**config.mk**
```make
export PLATFORM = ihp-sg13g2
export DESIGN_NAME = cla8_op_sequencer
export DESIGN_NICKNAME = d
export VERILOG_FILES = /design/src/rtl/cla8_pkg.sv /design/src/rtl/cla8_seq_checker.sv /design/src/rtl/cla8_op_sequencer.sv
export SDC_FILE = /design/constraint.sdc
export NUM_CORES = 1
export LEC_CHECK = 0
export ABC_AREA = 0
export BUFFER_PORTS_ARGS = -buffer_cell sg13g2_buf_4
export CAP_MARGIN = 20
export CORE_MARGIN = 20
export CORE_UTILIZATION = 34
export CTS_BUF_LIST = sg13g2_buf_8
export DETAILED_ROUTE_END_ITERATION = 6
export PLACE_DENSITY = 0.66
export SETUP_SLACK_MARGIN = 0.05
export SLEW_MARGIN = 15
export SYNTH_ARGS = -nofsm -noshare
export SYNTH_HDL_FRONTEND = slang
export SYNTH_SLANG_ARGS = --single-unit
export TNS_END_PERCENT = 20
```
**constraint.sdc**
```tcl
create_clock -name clk -period 1 [get_ports clk]
set_clock_uncertainty 0.1 [all_clocks]
set_input_delay 0 -clock clk [delete_from_list [all_inputs] [get_ports clk]]
set_output_delay 0 -clock clk [all_outputs]
set_load 0.01 [all_outputs]
```
**src/rtl/cla8_pkg.sv**
```systemverilog
// Shared types and defaults for the CLA8 operation sequencer.
package cla8_pkg;

  typedef enum logic [1:0] {
    IDLE,
    SETTLE,
    RESP
  } seq_state_e;

  localparam int CLA8_WIDTH          = 8;
  localparam int CLA8_SETTLE_DEFAULT = 2;
  localparam int CLA8_CNT_W          = 4;

  // Counter preload: capture happens on the edge where cnt reaches zero.
  function automatic logic [CLA8_CNT_W-1:0] settle_load(input int settle);
    return CLA8_CNT_W'(settle - 1);
  endfunction

endpackage

```
**src/rtl/cla8_seq_checker.sv**
```systemverilog
// Behavioural reference add; flags a mismatch against the gate-level CLA result.
module cla8_seq_checker #(
  parameter int WIDTH = 8
) (
  input  logic [WIDTH-1:0] a,
  input  logic [WIDTH-1:0] b,
  input  logic             cin,
  input  logic [WIDTH-1:0] sum,
  input  logic             cout,
  output logic             mismatch
);

  logic [WIDTH:0] ref_res;

  assign ref_res  = {1'b0, a} + {1'b0, b} + {{WIDTH{1'b0}}, cin};
  assign mismatch = ({cout, sum} != ref_res);

endmodule

```
**src/rtl/cla8_op_sequencer.sv**
```systemverilog
// Transaction front end for the combinational CLA: launch operands, wait settle, capture.
// Optional result checker built when CLA8_SEQ_CHECK_EN is defined.
module cla8_op_sequencer
  import cla8_pkg::*;
#(
  parameter int WIDTH         = CLA8_WIDTH,
  parameter int SETTLE_CYCLES = CLA8_SETTLE_DEFAULT
) (
  input  logic             clk,
  input  logic             rst,
  input  logic             req_valid,
  output logic             req_ready,
  input  logic [WIDTH-1:0] req_a,
  input  logic [WIDTH-1:0] req_b,
  input  logic             req_cin,
  output logic [WIDTH-1:0] cla_a,
  output logic [WIDTH-1:0] cla_b,
  output logic             cla_cin,
  input  logic [WIDTH-1:0] cla_sum,
  input  logic             cla_cout,
  output logic             rsp_valid,
  input  logic             rsp_ready,
  output logic [WIDTH-1:0] rsp_sum,
  output logic             rsp_cout,
  output logic             rsp_err,
  output logic             err_sticky,
  output logic             busy
);

  seq_state_e            state;
  logic [CLA8_CNT_W-1:0] cnt;
  logic                  mismatch;

`ifdef CLA8_SEQ_CHECK_EN
  cla8_seq_checker #(.WIDTH(WIDTH)) u_chk (
    .a        (cla_a),
    .b        (cla_b),
    .cin      (cla_cin),
    .sum      (cla_sum),
    .cout     (cla_cout),
    .mismatch (mismatch)
  );
`else
  assign mismatch = 1'b0;
`endif

  assign req_ready = (state == IDLE) && !rst;
  assign busy      = (state != IDLE);

  // cla_* only load on accept so the CLA inputs never toggle between transactions.
  always_ff @(posedge clk or posedge rst) begin
    if (rst) begin
      state      <= IDLE;
      cnt        <= '0;
      cla_a      <= '0;
      cla_b      <= '0;
      cla_cin    <= 1'b0;
      rsp_valid  <= 1'b0;
      rsp_sum    <= '0;
      rsp_cout   <= 1'b0;
      rsp_err    <= 1'b0;
      err_sticky <= 1'b0;
    end else begin
      case (state)
        IDLE: begin
          if (req_valid) begin
            cla_a   <= req_a;
            cla_b   <= req_b;
            cla_cin <= req_cin;
            cnt     <= settle_load(SETTLE_CYCLES);
            state   <= SETTLE;
          end
        end
        SETTLE: begin
          if (cnt == '0) begin
            rsp_sum    <= cla_sum;
            rsp_cout   <= cla_cout;
            rsp_err    <= mismatch;
            err_sticky <= err_sticky | mismatch;
            rsp_valid  <= 1'b1;
            state      <= RESP;
          end else begin
            cnt <= cnt - 1'b1;
          end
        end
        RESP: begin
          if (rsp_ready) begin
            rsp_valid <= 1'b0;
            state     <= IDLE;
          end
        end
        default: state <= IDLE;
      endcase
    end
  end

endmodule

```
**ihp-sg13g2_excerpts/config.mk**
```make
# From ihp-sg13g2/config.mk (excerpt)
# A value set with ?= is a default, which the design's own settings replace.
export DONT_USE_CELLS += \
sg13g2_lgcp_1 \
sg13g2_sighold \
sg13g2_slgcp_1 \
sg13g2_dfrbp_2
export IO_PLACER_V ?= Metal2
export IO_PLACER_H ?= Metal3
export MIN_ROUTING_LAYER    ?= Metal2
export MAX_ROUTING_LAYER    ?= Metal5
```
**ihp-sg13g2_excerpts/tech.lef**
```lef
# From ihp-sg13g2/lef/sg13g2_tech.lef (excerpt)
LAYER Metal1
  TYPE ROUTING ;
  DIRECTION HORIZONTAL ;
  PITCH 0.42 ;
  WIDTH 0.16 ;
END Metal1
LAYER Metal2
  TYPE ROUTING ;
  DIRECTION VERTICAL ;
  PITCH 0.48 ;
  WIDTH 0.20 ;
END Metal2
LAYER Metal3
  TYPE ROUTING ;
  DIRECTION HORIZONTAL ;
  PITCH 0.42 ;
  WIDTH 0.20 ;
END Metal3
LAYER Metal4
  TYPE ROUTING ;
  DIRECTION VERTICAL ;
  PITCH 0.48 ;
  WIDTH 0.20 ;
END Metal4
LAYER Metal5
  TYPE ROUTING ;
  DIRECTION HORIZONTAL ;
  PITCH 0.42 ;
  WIDTH 0.20 ;
END Metal5
# From ihp-sg13g2/lef/sg13g2_stdcell.lef (excerpt)
SITE CoreSite
  CLASS CORE ;
  SIZE 0.48 BY 3.78 ;
END CoreSite
```
**ihp-sg13g2_excerpts/setRC.tcl**
```tcl
# From ihp-sg13g2/setRC.tcl (excerpt)
# Resistance in kohm and capacitance in pF, per um of wire. Final timing uses extracted values instead.
set_layer_rc -layer Metal2 -resistance 2.53519E-03 -capacitance 1.69121E-04
set_layer_rc -layer Metal3 -resistance 1.54329E-03 -capacitance 1.82832E-04
set_layer_rc -layer Metal4 -resistance 6.31424E-04 -capacitance 1.66454E-04
set_layer_rc -layer Metal5 -resistance 6.84051E-04 -capacitance 8.57431E-05
set_wire_rc -signal -resistance 2.07259E-03 -capacitance 1.73072E-04
set_wire_rc -clock -resistance 2.48603E-03 -capacitance 1.44812E-04
```
**ihp-sg13g2_excerpts/cells.lib**
```liberty
/* Excerpt of the cell library that the flow read, with its values unchanged. Cells: for some kinds
   of gate, the type with the most instances after synthesis (run 1). It also covers part of the
   worst setup path after synthesis (run 1). Some of that path's arcs have their delay table, with
   only the index points near the path's slews and loads. Where several tables fit an arc's edges,
   the slowest sets its delay; tables that set no delay on this path are left out. Everything else
   is left out. */
/* ihp-sg13g2/lib/sg13g2_stdcell_typ_1p20V_25C.lib */
library (sg13g2_stdcell_typ_1p20V_25C) {
  delay_model : table_lookup;
  capacitive_load_unit (1,pf);
  leakage_power_unit : "1pW";
  time_unit : "1ns";
  voltage_unit : "1V";
  nom_temperature : 25;
  nom_voltage : 1.2;
  operating_conditions (sg13g2_stdcell_typ_1p20V_25C) {
    process : 1;
    temperature : 25;
    voltage : 1.2;
  }
  lu_table_template (TIMING_DELAY_7x7ds1) {
    variable_1 : input_net_transition;
    variable_2 : total_output_net_capacitance;
  }
  cell (sg13g2_buf_8) {
    area : 23.5872;
    pin (X) {
      direction : "output";
      function : "A";
      timing () {
        related_pin : "A";
        timing_sense : positive_unate;
        timing_type : combinational;
        cell_fall (TIMING_DELAY_7x7ds1) {
          index_1 ("0.0186, 0.0966, 0.174");
          index_2 ("0.001, 0.1872, 0.312");
          values ( \
            "0.0630408, 0.128584, 0.164302", \
            "0.100198, 0.166951, 0.202729", \
            "0.124937, 0.193854, 0.229647" \
          );
        }
      }
    }
    pin (A) {
      direction : "input";
      capacitance : 0.00856578;
      rise_capacitance : 0.00870885;
      fall_capacitance : 0.00842272;
    }
  }
  cell (sg13g2_dfrbpq_1) {
    area : 48.9888;
    cell_leakage_power : 510.516;
    pin (Q) {
      direction : "output";
      function : "IQ";
      timing () {
        related_pin : "CLK";
        timing_sense : non_unate;
        timing_type : rising_edge;
        cell_fall (TIMING_DELAY_7x7ds1) {
          index_1 ("0.0186, 0.0966");
          index_2 ("0.0234, 0.039");
          values ( \
            "0.209118, 0.243731", \
            "0.246853, 0.281603" \
          );
        }
      }
    }
    pin (CLK) {
      direction : "input";
      capacitance : 0.00276968;
      rise_capacitance : 0.00296935;
      fall_capacitance : 0.00253673;
    }
    pin (D) {
      direction : "input";
      capacitance : 0.00141962;
      rise_capacitance : 0.00140953;
      fall_capacitance : 0.00142972;
    }
    pin (RESET_B) {
      direction : "input";
      capacitance : 0.00508666;
      rise_capacitance : 0.00509659;
      fall_capacitance : 0.00507838;
    }
    ff (IQ,IQN) {
      clear : "RESET_B'";
      clocked_on : "CLK";
      next_state : "D";
    }
  }
  cell (sg13g2_inv_1) {
    area : 5.4432;
    cell_leakage_power : 63.0032;
    pin (Y) {
      direction : "output";
      function : "!(A)";
    }
    pin (A) {
      direction : "input";
      capacitance : 0.00286745;
      rise_capacitance : 0.0029192;
      fall_capacitance : 0.00281571;
    }
  }
  cell (sg13g2_mux2_1) {
    area : 18.144;
    cell_leakage_power : 246.339;
    pin (X) {
      direction : "output";
      function : "(!S*A0)+(S*A1)";
      timing () {
        related_pin : "S";
        timing_sense : negative_unate;
        timing_type : combinational;
        when : "(A0 * !A1)";
        cell_rise (TIMING_DELAY_7x7ds1) {
          index_1 ("0.0186, 0.0966, 0.174");
          index_2 ("0.001, 0.0234");
          values ( \
            "0.115562, 0.184804", \
            "0.148863, 0.218209", \
            "0.169573, 0.238893" \
          );
        }
      }
    }
    pin (A0) {
      direction : "input";
      capacitance : 0.00278055;
      rise_capacitance : 0.00282301;
      fall_capacitance : 0.00273808;
    }
    pin (A1) {
      direction : "input";
      capacitance : 0.00288461;
      rise_capacitance : 0.0029269;
      fall_capacitance : 0.00284232;
    }
    pin (S) {
      direction : "input";
      capacitance : 0.00505031;
      rise_capacitance : 0.00509659;
      fall_capacitance : 0.00500403;
    }
  }
  cell (sg13g2_nand2_2) {
    area : 10.8864;
    pin (Y) {
      direction : "output";
      function : "!(A*B)";
      timing () {
        related_pin : "B";
        timing_sense : negative_unate;
        timing_type : combinational;
        cell_fall (TIMING_DELAY_7x7ds1) {
          index_1 ("0.0186, 0.0966");
          index_2 ("0.001, 0.0468");
          values ( \
            "0.0335398, 0.133185", \
            "0.0573555, 0.170153" \
          );
        }
      }
    }
    pin (A) {
      direction : "input";
      capacitance : 0.00559162;
      rise_capacitance : 0.00568422;
      fall_capacitance : 0.00549903;
    }
    pin (B) {
      direction : "input";
      capacitance : 0.00571313;
      rise_capacitance : 0.00595231;
      fall_capacitance : 0.00547395;
    }
  }
  cell (sg13g2_nor2_2) {
    area : 10.8864;
    pin (Y) {
      direction : "output";
      function : "!(A+B)";
      timing () {
        related_pin : "A";
        timing_sense : negative_unate;
        timing_type : combinational;
        cell_rise (TIMING_DELAY_7x7ds1) {
          index_1 ("0.0966, 0.174");
          index_2 ("0.001, 0.0234, 0.039");
          values ( \
            "0.0627281, 0.136898, 0.183051", \
            "0.0745904, 0.16073, 0.209575" \
          );
        }
      }
    }
    pin (A) {
      direction : "input";
      capacitance : 0.00580332;
      rise_capacitance : 0.0057576;
      fall_capacitance : 0.00584904;
    }
    pin (B) {
      direction : "input";
      capacitance : 0.00560432;
      rise_capacitance : 0.00575112;
      fall_capacitance : 0.00545751;
    }
  }
  cell (sg13g2_o21ai_1) {
    area : 9.072;
    cell_leakage_power : 126.64;
    pin (Y) {
      direction : "output";
      function : "!((A1+A2)*B1)";
    }
    pin (A1) {
      direction : "input";
      capacitance : 0.00337155;
      rise_capacitance : 0.00346418;
      fall_capacitance : 0.00327892;
    }
    pin (A2) {
      direction : "input";
      capacitance : 0.0033406;
      rise_capacitance : 0.00352754;
      fall_capacitance : 0.00315366;
    }
    pin (B1) {
      direction : "input";
      capacitance : 0.00320963;
      rise_capacitance : 0.00329962;
      fall_capacitance : 0.00311964;
    }
  }
}
```
After elaboration in Yosys (flattened, before gate mapping)

Index checks and enable logic that the tools add are counted.

Register bits: 33
Input port bits: 30
Output and inout port bits: 31
Logic and storage cells: 37

Add/sub/neg operators: 1
Equal/unequal tests: 6
Mux-type cells: 10
Reduce and logical (&&, ||, !) cells: 12

Operators with widths:

| kind                                              | count |
|---|---|
| AND reduction 3 bit                               | 3 |
| two-way mux 4 bit                                 | 2 |
| != test 2 bit (second input constant)             | 4 |
| one-hot mux 4 bit (2 select lines)                | 1 |
| two-way mux 2 bit                                 | 3 |
| one-hot mux 2 bit (3 select lines)                | 1 |
| nonzero test 2 bit                                | 3 |
| logical NOT 4 bit                                 | 1 |
| AND reduction 2 bit                               | 2 |
| subtractor 4 x 1 -> 4 bit (second input constant) | 1 |
| == test 2 x 1 -> 1 bit (second input constant)    | 1 |
| == test 2 bit (second input constant)             | 1 |
| logical NOT 2 bit                                 | 1 |
| two-way mux 1 bit                                 | 2 |
| one-hot mux 1 bit (2 select lines)                | 1 |
| logical AND 1 bit                                 | 1 |
| logical NOT 1 bit                                 | 1 |

Longest topological paths before layout

Gate-level depths: netlist (run 1).

Word-level depth: 3
Depth in mapped cells: 5
Depth with buffers taken out: 3

Worst setup path after synthesis (run 1)

OpenSTA, ideal clock, no wires.

Path type: reg-to-reg
From: reg state[1]
To: reg cla_a[4]
Library setup time: 118 ps
Data arrival time: 698 ps
Required time: 782 ps
Slack: 84 ps
Cell stages (with the launch flop): 6
Path buffers: 2
Period minus slack after synthesis: 916 ps
Cells stage by stage: dfrbpq_1 nor2_2 nand2_2 buf_8 buf_8 mux2_1

Longest elaborated chain between the ends: 2

RTL lines:

| element                              | RTL line                | RTL |
|---|---|---|
| from (decl)                          | cla8_op_sequencer.sv:30 | `seq_state_e state;` |
| from (signal assigned)               | cla8_op_sequencer.sv:53 | `state <= IDLE;` |
| from (signal assigned)               | cla8_op_sequencer.sv:71 | `state <= SETTLE;` |
| from (signal assigned)               | cla8_op_sequencer.sv:81 | `state <= RESP;` |
| logical NOT 2 bit                    | cla8_op_sequencer.sv:64 | `case (state)` |
| AND reduction 2 bit (no source line) | --                      |  |
| to (signal assigned)                 | cla8_op_sequencer.sv:67 | `cla_a <= req_a;` |
| to (decl)                            | cla8_op_sequencer.sv:16 | `output logic [WIDTH-1:0] cla_a,` |

No other way between the ends.
A chain may end at the register's enable or synchronous reset.

Worst setup path in the final report (run 1)

From: reg state[1]
To: reg cla_a[3]

Same word-level chain as after synthesis.

The excerpt's cells in the synthesized netlist (run 1)

Instances and area:

| library cell     | count | area (um2) |
|---|---|---|
| dfrbpq_1         | 33    | 1,616.6 |
| mux2_1           | 27    | 489.9 |
| inv_1            | 6     | 32.7 |
| o21ai_1          | 5     | 45.4 |
| buf_8            | 2     | 47.2 |
| nor2_2           | 2     | 21.8 |
| nand2_2          | 1     | 10.9 |
| other types (16) | 22    | 221.2 |
| total            | 98    | 2,485.6 |

Cell delays on the worst setup path before layout (run 1)

OpenSTA, ideal clock, no wires.

Path type: reg-to-reg
Launch clock arrival: 0.0000 ns

Arc by arc:

| library cell | timing arc | transitions  | input slew (ns) | fanout | load (pF) | arc delay (ns) |
|---|---|---|---|---|---|---|
| dfrbpq_1     | CLK to Q   | rise to fall | 0.0000          | 8      | 0.0296    | 0.2138 |
| nor2_2       | A to Y     | fall to rise | 0.0970          | 4      | 0.0151    | 0.1096 |
| nand2_2      | B to Y     | rise to fall | 0.0866          | 1      | 0.0084    | 0.0723 |
| buf_8        | A to X     | fall to fall | 0.0440          | 9      | 0.0484    | 0.0919 |
| buf_8        | A to X     | fall to fall | 0.0342          | 10     | 0.0475    | 0.0869 |
| mux2_1       | S to X     | fall to rise | 0.0336          | 1      | 0.0014    | 0.1232 |

Data arrival time: 0.6978 ns
Required time: 0.7818 ns
Slack: 0.0841 ns

==> results_dict.tcl, run 1 <==
set metrics [dict create \
    cp-end-kind "flip-flop" \
    total_leakage_power_uw 0.212 \
    status "finished clean" \
    drtIter0Drc 19 \
    die_x_um 126 \
    io-pin-count 61 \
    clk_pin_slew_ns 0.03 \
    num_vias 1051 \
    num_rows 21 \
    criticalPathCategory "flip-flop to flip-flop" \
    finalSetupViolations 0 \
    clk_latency_ns 0.16 \
    die_area_sq_mm 0.0158 \
    gp_congestion 0.514 \
    finalCritPeriodShare_pct 94.2 \
    cp-start-kind "flip-flop" \
    antenna_left 0 \
    final_nets 234 \
    synth_seq_cells 33 \
    slew_headroom_pct 92.4 \
    synth_flop_cell "dfrbpq_1" \
    diodes 0 \
    place_inst 165 \
    area_growth_pct 64.2 \
    dp_slack_ns 0.0271 \
    post_drt_wl_per_cell_um 26.5 \
    finalNonFillerCells 209 \
    finalHoldViolations 0 \
    initial_core_util_pct 36.9 \
    cp.required_ns 0.95 \
    portBuffers 58 \
    cellPowerDensity_mw_per_mm2 1400 \
    h-tree-depth 3 \
    antenna_found_initial 0 \
    layout_min_cycle_time_ns 0.942 \
    layout-drive-gt1-share_pct 37.8 \
    rr_endpoint "cla_a[3]$_DFFE_PP0P_" \
    clockBufferDepth 2 \
    tapCellCount 0 \
    critPathCapture "cla_a[3]$_DFFE_PP0P_" \
    netlist_instances 98 \
    postSynthAreaPerCell_sq_um 25.4 \
    fp.coreArea_sq_mm 0.00674 \
    grt_pass1_wl_um 8450 \
    cp_max_fo 6 \
    synth.distinct_cells 23 \
    timing.setup.tns_ns 0 \
    yosysSeqAreaShare_pct 65.0 \
    overflow 0 \
    die_y_um 126 \
    ff2ff_path_depth 4 \
    grt.total_usage_pct 5.02 \
    setup_slack_ns 0.0577 \
    drv_slew 0 \
    tightest_slew_ns 0.190 \
    cts_tree "built" \
    syn-cell-area_sq_mm 0.00249 \
    r2r_slack_ns 0.06 \
    wl_metal3_um 2350 \
    utilization_pct 60.5 \
    maxCapViolCount 0 \
    cts_buffers 9 \
    hp-start "rst" \
    wl_metal2_um 3190 \
    r2r-start "state[1]$_DFFE_PP0P_" \
    worstSetupStartpoint "state[1]$_DFFE_PP0P_" \
    viasPerCell 5.03 \
    min_path_type "input port to primary output" \
    drv_fanout 0 \
    drt_wl_total_um 5550 \
    grt_pass1_vias 1191 \
    firstDrtPassIters 4 \
    grt_max_degree 9 \
    max_freq_mhz 1060 \
    hpwl_um 4270 \
    rsz0062_at_grt "true" \
    crit_arrival_ns 0.89 \
    ys_warn_count 1 \
    cts_num_sinks 33 \
    metal4_length_um 6 \
    drc 0 \
    layout_commonest_cell "buf_4" \
    final_cell_mix "buf_4, dfrbpq_1, dlygate4sd3_1, mux2_1, inv_1" \
    vdd_ir_drop_max_mv 14.1 \
    fillers 314 \
    root_buffer "buf_8" \
]
## synthesized netlist by cell type, drive strengths merged, types with 3 or more instances
master / instances / area [sq um]
nor3: 3 / 34.5
mux2: 27 / 490
a22oi: 3 / 32.5
nor2: 5 / 43.5
buf: 5 / 76.2
o21ai: 5 / 45.4
dfrbpq: 33 / 1620
inv: 6 / 32.7
## power breakdown
group	internal [uW]	total [uW]	switching, uW
sequential	2610	2840	231
combinational	1160	1800	642
clock	680	1060	381
total	4450	5700	1250
## flip-flops by register name, indices dropped and copies added (netlist names)
signal     flops
rsp_sum        8
cla_b          8
cla_cin        1
cnt            4
state          2
cla_a          8
rsp_cout       1
rsp_valid      1
## area by class of cell
| type | count | area (sq um) | share of cell area, % |
|---|---|---|---|
| Sequential cell | 33 | 1620 | 39.6 |
| Tie cell | 2 | 14.5 | 0.356 |
| Multi-Input combinational cell | 53 | 757 | 18.5 |
| Clock buffer | 9 | 212 | 5.20 |
| Timing Repair Buffer | 99 | 1410 | 34.5 |
| Clock inverter | 7 | 38.1 | 0.933 |
| Inverter | 6 | 32.7 | 0.800 |
## per-layer routing
layer	part of all wire [%]	global-route usage, %
Metal3	42	7.50
Metal2	57	13.3
Metal4	0.11	0
Metal5	0	0
## through the flow
step	instance area [sq um]	power (uW)	hold slack, ns
detailed placement	3360	4590	0.0647
finish	4080	5700	0.0747
global route	4080	5960	0.0846
CTS	4070	5740	0.0780
floorplan	2490	3660	-0.0624
global placement	3360	4540	0.0629
## repair_timing
| item | in CTS | in global routing |
|---|---|---|
| endpoints found under the hold margin | 30 | 0 |
| pin swaps | 0 | 1 |
| gates cloned | 0 | 0 |
| setup buffers | 0 | 0 |
| endpoints found under the setup margin | 10 | 24 |
| gates resized for setup | 1 | 4 |
| hold buffers | 28 | 0 |
## worst max-delay path, cell delays in order (launching register included)
cell	delay, ns
dfrbpq_1	0.20
nor2_2	0.11
nand2_2	0.08
buf_1	0.16
mux2_1	0.17
## worst min path at each step
stage | endpoint | slack, ns | depth (start not counted)
floorplan | req_ready | -0.06 | 1
global placement | state[1]$_DFFE_PP0P_ | 0.06 | 2
detailed placement | state[1]$_DFFE_PP0P_ | 0.06 | 2
CTS | req_ready | 0.08 | 3
global route | req_ready | 0.08 | 3
finish | req_ready | 0.07 | 3
## cells by family (layout without fill, tap and decap cells)
kind of cell / after synthesis / after routing / synth area share [%]
compound gates: 9 / 9 / 3.50
buf+inv: 11 / 121 / 4.38
flops: 33 / 33 / 65.0
mux: 27 / 27 / 19.7
other cells: 1 / 2 / 0.292
simple gates: 17 / 17 / 7.08
No activity file was read; power rests on OpenSTA's default activity.
==> run 2: changes to the inputs <==
--- a/config.mk
+++ b/config.mk
@@ -12,6 +12,7 @@
 export CORE_UTILIZATION = 34
 export CTS_BUF_LIST = sg13g2_buf_8
 export DETAILED_ROUTE_END_ITERATION = 6
+export MAX_ROUTING_LAYER = Metal4
 export PLACE_DENSITY = 0.66
 export SETUP_SLACK_MARGIN = 0.05
 export SLEW_MARGIN = 15
==> results_dict.tcl, run 2 (synthesized netlist as in run 1, its figures left out) <==
set metrics [dict create \
    slew_headroom_pct 92.5 \
    hpwl_um 4270 \
    clk_latency_ns 0.16 \
    criticalPathCategory "flip-flop to flip-flop" \
    p_clk_share_pct 18.6 \
    fin_total_pwr_uw 5700 \
    max_freq_mhz 1060 \
    hold_depth 3 \
    crit_arrival_ns 0.89 \
    drc 0 \
    finalNonFillerCells 209 \
    layout_min_cycle_time_ns 0.940 \
    rsz0062_at_grt "true" \
    layout-drive-gt1-share_pct 37.8 \
    metal2_usage_pct 13.4 \
    root_buffer "buf_8" \
    intPower_uw 4450 \
    drv_slew 0 \
    gp_congestion 0.638 \
    cp-end-kind "flip-flop" \
    finalCritPeriodShare_pct 94.0 \
    maxCapViolCount 0 \
    critPathMaxStageDelay_ns 0.20 \
    total_leakage_power_uw 0.212 \
    r2r_slack_ns 0.06 \
    top_usage_layer "Metal2" \
    final_nets 234 \
    status "finished clean" \
    grt_pass1_wl_um 8500 \
    overflow 0 \
    cp-start-kind "flip-flop" \
    r2r-start "state[1]$_DFFE_PP0P_" \
    viasPerCell 5.01 \
    die_x_um 126 \
    finalHoldViolations 0 \
    tapCellCount 0 \
    use_metal4_pct 0 \
    portBuffers 58 \
    rr_endpoint "cla_a[1]$_DFFE_PP0P_" \
    timing.setup.tns_ns 0 \
    grt_pass1_vias 1191 \
    cp.required_ns 0.95 \
    top_regs "cla_a x8, cla_b x8, rsp_sum x8" \
    final_cell_mix "buf_4, dfrbpq_1, dlygate4sd3_1, mux2_1, inv_1" \
    grt.total_usage_pct 7.02 \
    path_delay_family "flip-flops" \
    hp-start "rst" \
    drt_wl_total_um 5530 \
    die_y_um 126 \
    cts_tree "built" \
    ff2ff_path_depth 4 \
    critPathBufInv 1 \
    tightest_slew_ns 0.189 \
    h-tree-depth 3 \
    firstDrtPassIters 4 \
    initial_core_util_pct 36.9 \
    whs_ns 0.0747 \
    cellPowerDensity_mw_per_mm2 1400 \
    clockBufferDepth 2 \
    post_cts.repair.setup_buffers 0 \
    p_seq_share_pct 49.8 \
    clk_pin_slew_ns 0.03 \
    num_rows 21 \
    antenna_found_initial 0 \
    grt_max_degree 9 \
    cts_num_sinks 33 \
    cts_buffers 9 \
    utilization_pct 60.5 \
    drtIter0Drc 36 \
    post_drt_wl_per_cell_um 26.5 \
    fp.coreArea_sq_mm 0.00674 \
    num_vias 1048 \
    io-pin-count 61 \
    finalSetupViolations 0 \
    diodes 0 \
    p_comb_share_pct 31.5 \
    cp_cell_sequence "nor2_2 > nand2_2 > buf_1 > mux2_1" \
    antenna_left 0 \
    netSwitchingFraction_pct 22.0 \
    die_area_sq_mm 0.0158 \
    cp_max_fo 6 \
    drv_fanout 0 \
    place_inst 165 \
    metal3_usage_pct 7.50 \
    p_sw_uw 1250 \
    layout_commonest_cell "buf_4" \
    vdd_ir_drop_max_mv 14.1 \
    crit_slowest_cell "dfrbpq_1" \
    area_growth_pct 64.2 \
    min_path_type "input port to primary output" \
    hold-path-endpoint "req_ready" \
]
[run 2: worst reg2reg max path: cells and delay by family, from the launching register on]
| family | cells | stage delay (ns) |
|---|---|---|
| buf+inv | 1 | 0.16 |
| flops | 1 | 0.20 |
| mux | 1 | 0.17 |
| simple gates | 2 | 0.19 |
[run 2: worst max-delay path by stage]
stage | start | end | slack [ns] | cells past startpoint
global route | state[1]$_DFFE_PP0P_ | cla_a[3]$_DFFE_PP0P_ | 0.02 | 4
floorplan | state[1]$_DFFE_PP0P_ | cla_a[4]$_DFFE_PP0P_ | 0.08 | 5
finish | state[1]$_DFFE_PP0P_ | cla_a[1]$_DFFE_PP0P_ | 0.06 | 4
global placement | cnt[2]$_DFFE_PP0P_ | rsp_cout$_DFFE_PP0P_ | 0.06 | 4
CTS | cnt[2]$_DFFE_PP0P_ | rsp_sum[3]$_DFFE_PP0P_ | 0.04 | 4
detailed placement | state[1]$_DFFE_PP0P_ | cla_b[2]$_DFFE_PP0P_ | 0.03 | 4
[run 2: per-stage QoR]
step / instance area, sq um / worst slack [ns]
after floorplan: 2490 / 0.0841
after global placement: 3360 / 0.0605
after detailed placement: 3360 / 0.0271
after CTS: 4070 / 0.0374
after global routing: 4080 / 0.0187
final: 4080 / 0.0604
[run 2: what timing repair did]
action | 4_1_cts | 5_1_grt
hold buffers | 28 | 0
pin swaps | 0 | 1
endpoints found under the hold margin | 30 | 0
gates resized for setup | 1 | 4
endpoints found under the setup margin | 10 | 25
[run 2: final cells by class]
type / count / area (sq um)
Inverter: 6 / 32.7
Clock buffer: 9 / 212
Fill cell: 314 / 2660
Tie cell: 2 / 14.5
Timing Repair Buffer: 99 / 1410
Clock inverter: 7 / 38.1
Multi-Input combinational cell: 53 / 757
Sequential cell: 33 / 1620
[run 2: power by group through the flow]
| stage | combinational (uW) | clock [uW] | sequential [uW] |
|---|---|---|---|
| after detailed placement | 1730 | 0 | 2860 |
| after CTS | 1810 | 1080 | 2850 |
| after floorplan | 736 | 0 | 2920 |
| after global placement | 1700 | 0 | 2830 |
| final | 1800 | 1060 | 2840 |
| after global routing | 1930 | 1140 | 2900 |
[run 2: routing by layer]
metal	share of wire (%)	wire (um)	up-vias
Metal5	0	0	-
Metal1	-	-	582
Metal4	0.11	6	0
Metal3	42	2330	2
Metal2	58	3190	464
==> run 3: changes to the inputs <==
--- a/config.mk
+++ b/config.mk
@@ -8,10 +8,10 @@
 export ABC_AREA = 0
 export BUFFER_PORTS_ARGS = -buffer_cell sg13g2_buf_4
 export CAP_MARGIN = 20
-export CORE_MARGIN = 20
 export CORE_UTILIZATION = 34
 export CTS_BUF_LIST = sg13g2_buf_8
 export DETAILED_ROUTE_END_ITERATION = 6
+export GPL_ROUTABILITY_DRIVEN = 0
 export MAX_ROUTING_LAYER = Metal4
 export PLACE_DENSITY = 0.66
 export SETUP_SLACK_MARGIN = 0.05
==> results_dict.tcl, run 3 (synthesized netlist as in run 1, its figures left out) <==
set metrics [dict create \
    status "finished clean" \
    fin_total_pwr_uw 5720 \
    finalCritPeriodShare_pct 92.5 \
    grt_pass1_wl_um 8210 \
    drc 0 \
    diodes 0 \
    fillers 355 \
    min_path_type "input port to asynchronous set/reset pin" \
    layout_min_cycle_time_ns 0.925 \
    cp_max_fo 4 \
    p_sw_uw 1240 \
    tightest_slew_ns 0.228 \
    maxCapViolCount 0 \
    netSwitchingFraction_pct 21.7 \
    finalHoldViolations 0 \
    layout-drive-gt1-share_pct 39.5 \
    final_cell_mix "buf_4, dfrbpq_1, dlygate4sd3_1, mux2_1, inv_1" \
    viasPerCell 4.95 \
    num_vias 1040 \
    cp.required_ns 0.95 \
    clk_pin_slew_ns 0.03 \
    drv_slew 0 \
    p_clk_share_pct 18.3 \
    criticalPathCategory "flip-flop to flip-flop" \
    drt_wl_total_um 5310 \
    cp-end-kind "flip-flop" \
    slew_headroom_pct 90.9 \
    total_leakage_power_uw 0.227 \
    cts_num_sinks 33 \
    antenna_left 0 \
    p_comb_share_pct 31.9 \
    crit_arrival_ns 0.88 \
    root_buffer "buf_8" \
    cts_tree "built" \
    overflow 0 \
    vdd_ir_drop_max_mv 9.24 \
    grt_pass1_vias 1207 \
    post_drt_wl_per_cell_um 25.3 \
    firstDrtPassIters 4 \
    timing.setup.tns_ns 0 \
    rsz0062_at_grt "true" \
    drtIter0Drc 42 \
    r2r-start "cnt[2]$_DFFE_PP0P_" \
    fp.coreArea_sq_mm 0.00707 \
    drv_fanout 0 \
    max_freq_mhz 1080 \
    tapCellCount 0 \
    grt.total_usage_pct 7.45 \
    die_x_um 121 \
    intPower_uw 4480 \
    portBuffers 58 \
    io-pin-count 61 \
    antenna_found_initial 0 \
    num_rows 22 \
    hpwl_um 3960 \
    postPlaceCellArea_sq_mm 0.00336 \
    cp-start-kind "flip-flop" \
    setup_slack_ns 0.0748 \
    cts_buffers 9 \
    h-tree-depth 3 \
    worstSetupStartpoint "cnt[2]$_DFFE_PP0P_" \
    whs_ns 0.0373 \
    p_seq_share_pct 49.8 \
    die_y_um 121 \
    finalSetupViolations 0 \
    cellPowerDensity_mw_per_mm2 1390 \
    area_growth_pct 65.8 \
    initial_core_util_pct 35.2 \
    top_regs "cla_a x8, cla_b x8, rsp_sum x8" \
    clk_latency_ns 0.17 \
    clockBufferDepth 2 \
    design_area_sq_mm 0.00412 \
    grt_max_degree 9 \
    dp_slack_ns 0.00247 \
    layout_commonest_cell "buf_4" \
    die_area_sq_mm 0.0145 \
    final_nets 235 \
]
## run 3: routing by layer
metal	routed length, um	track usage (%)	vias up
Metal1	-	-	582
Metal2	2920	14.1	448
Metal3	2290	8.10	10
Metal4	99	0	0
Metal5	0	-	-
## run 3: critical path: stages, from the launching register on
cell and delay, ns:
dfrbpq_2 0.20, nor3_2 0.11, nand3_1 0.13, buf_2 0.13, mux2_1 0.14
## run 3: cell type report
| class | instances | area, sq um | area share (%) |
|---|---|---|---|
| sequential | 33 | 1620 | 39.4 |
| clock buffer | 9 | 212 | 5.15 |
| multi-input combinational | 53 | 757 | 18.4 |
| tie | 2 | 14.5 | 0.352 |
| inverter | 6 | 32.7 | 0.792 |
| timing repair buffer | 100 | 1440 | 35.0 |
| clock inverter | 7 | 38.1 | 0.924 |
## run 3: per-stage QoR
stage	instances	utilization, %
after CTS	208	57.9
after global placement	163	47.6
after detailed placement	163	47.6
after floorplan	99	-
final	210	58.3
after global routing	210	58.3
## run 3: what timing repair did
| action | 4_1_cts | 5_1_grt |
|---|---|---|
| endpoints found under the setup margin | 22 | 15 |
| hold buffers | 28 | 0 |
| hold endpoints to repair | 30 | 0 |
| pin swaps | 1 | 2 |
| setup buffers | 1 | 2 |
| gates resized for setup | 2 | 7 |
## run 3: worst paths after layout
| kind | to | slack [ns] | depth (start not counted) |
|---|---|---|---|
| worst max register to register | rsp_sum[2]$_DFFE_PP0P_ | 0.07 | 4 |
| max in group asynchronous | rsp_cout$_DFFE_PP0P_ | 0.46 | 3 |
| worst min-delay path | cnt[1]$_DFFE_PP0P_ | 0.04 | 2 |
| worst min register to register | rsp_valid$_DFFE_PP0P_ | 0.21 | 2 |
| worst max-delay path | rsp_sum[2]$_DFFE_PP0P_ | 0.07 | 4 |
| min in group clk | req_ready | 0.08 | 3 |
## run 3: power groups by stage
stage	Combinational (uW)	Sequential, uW	Clock [uW]
CTS	1810	2850	1080
global route	1980	2900	1130
finish	1820	2850	1050
global placement	1680	2840	0
detailed placement	1720	2860	0
floorplan	736	2920	0
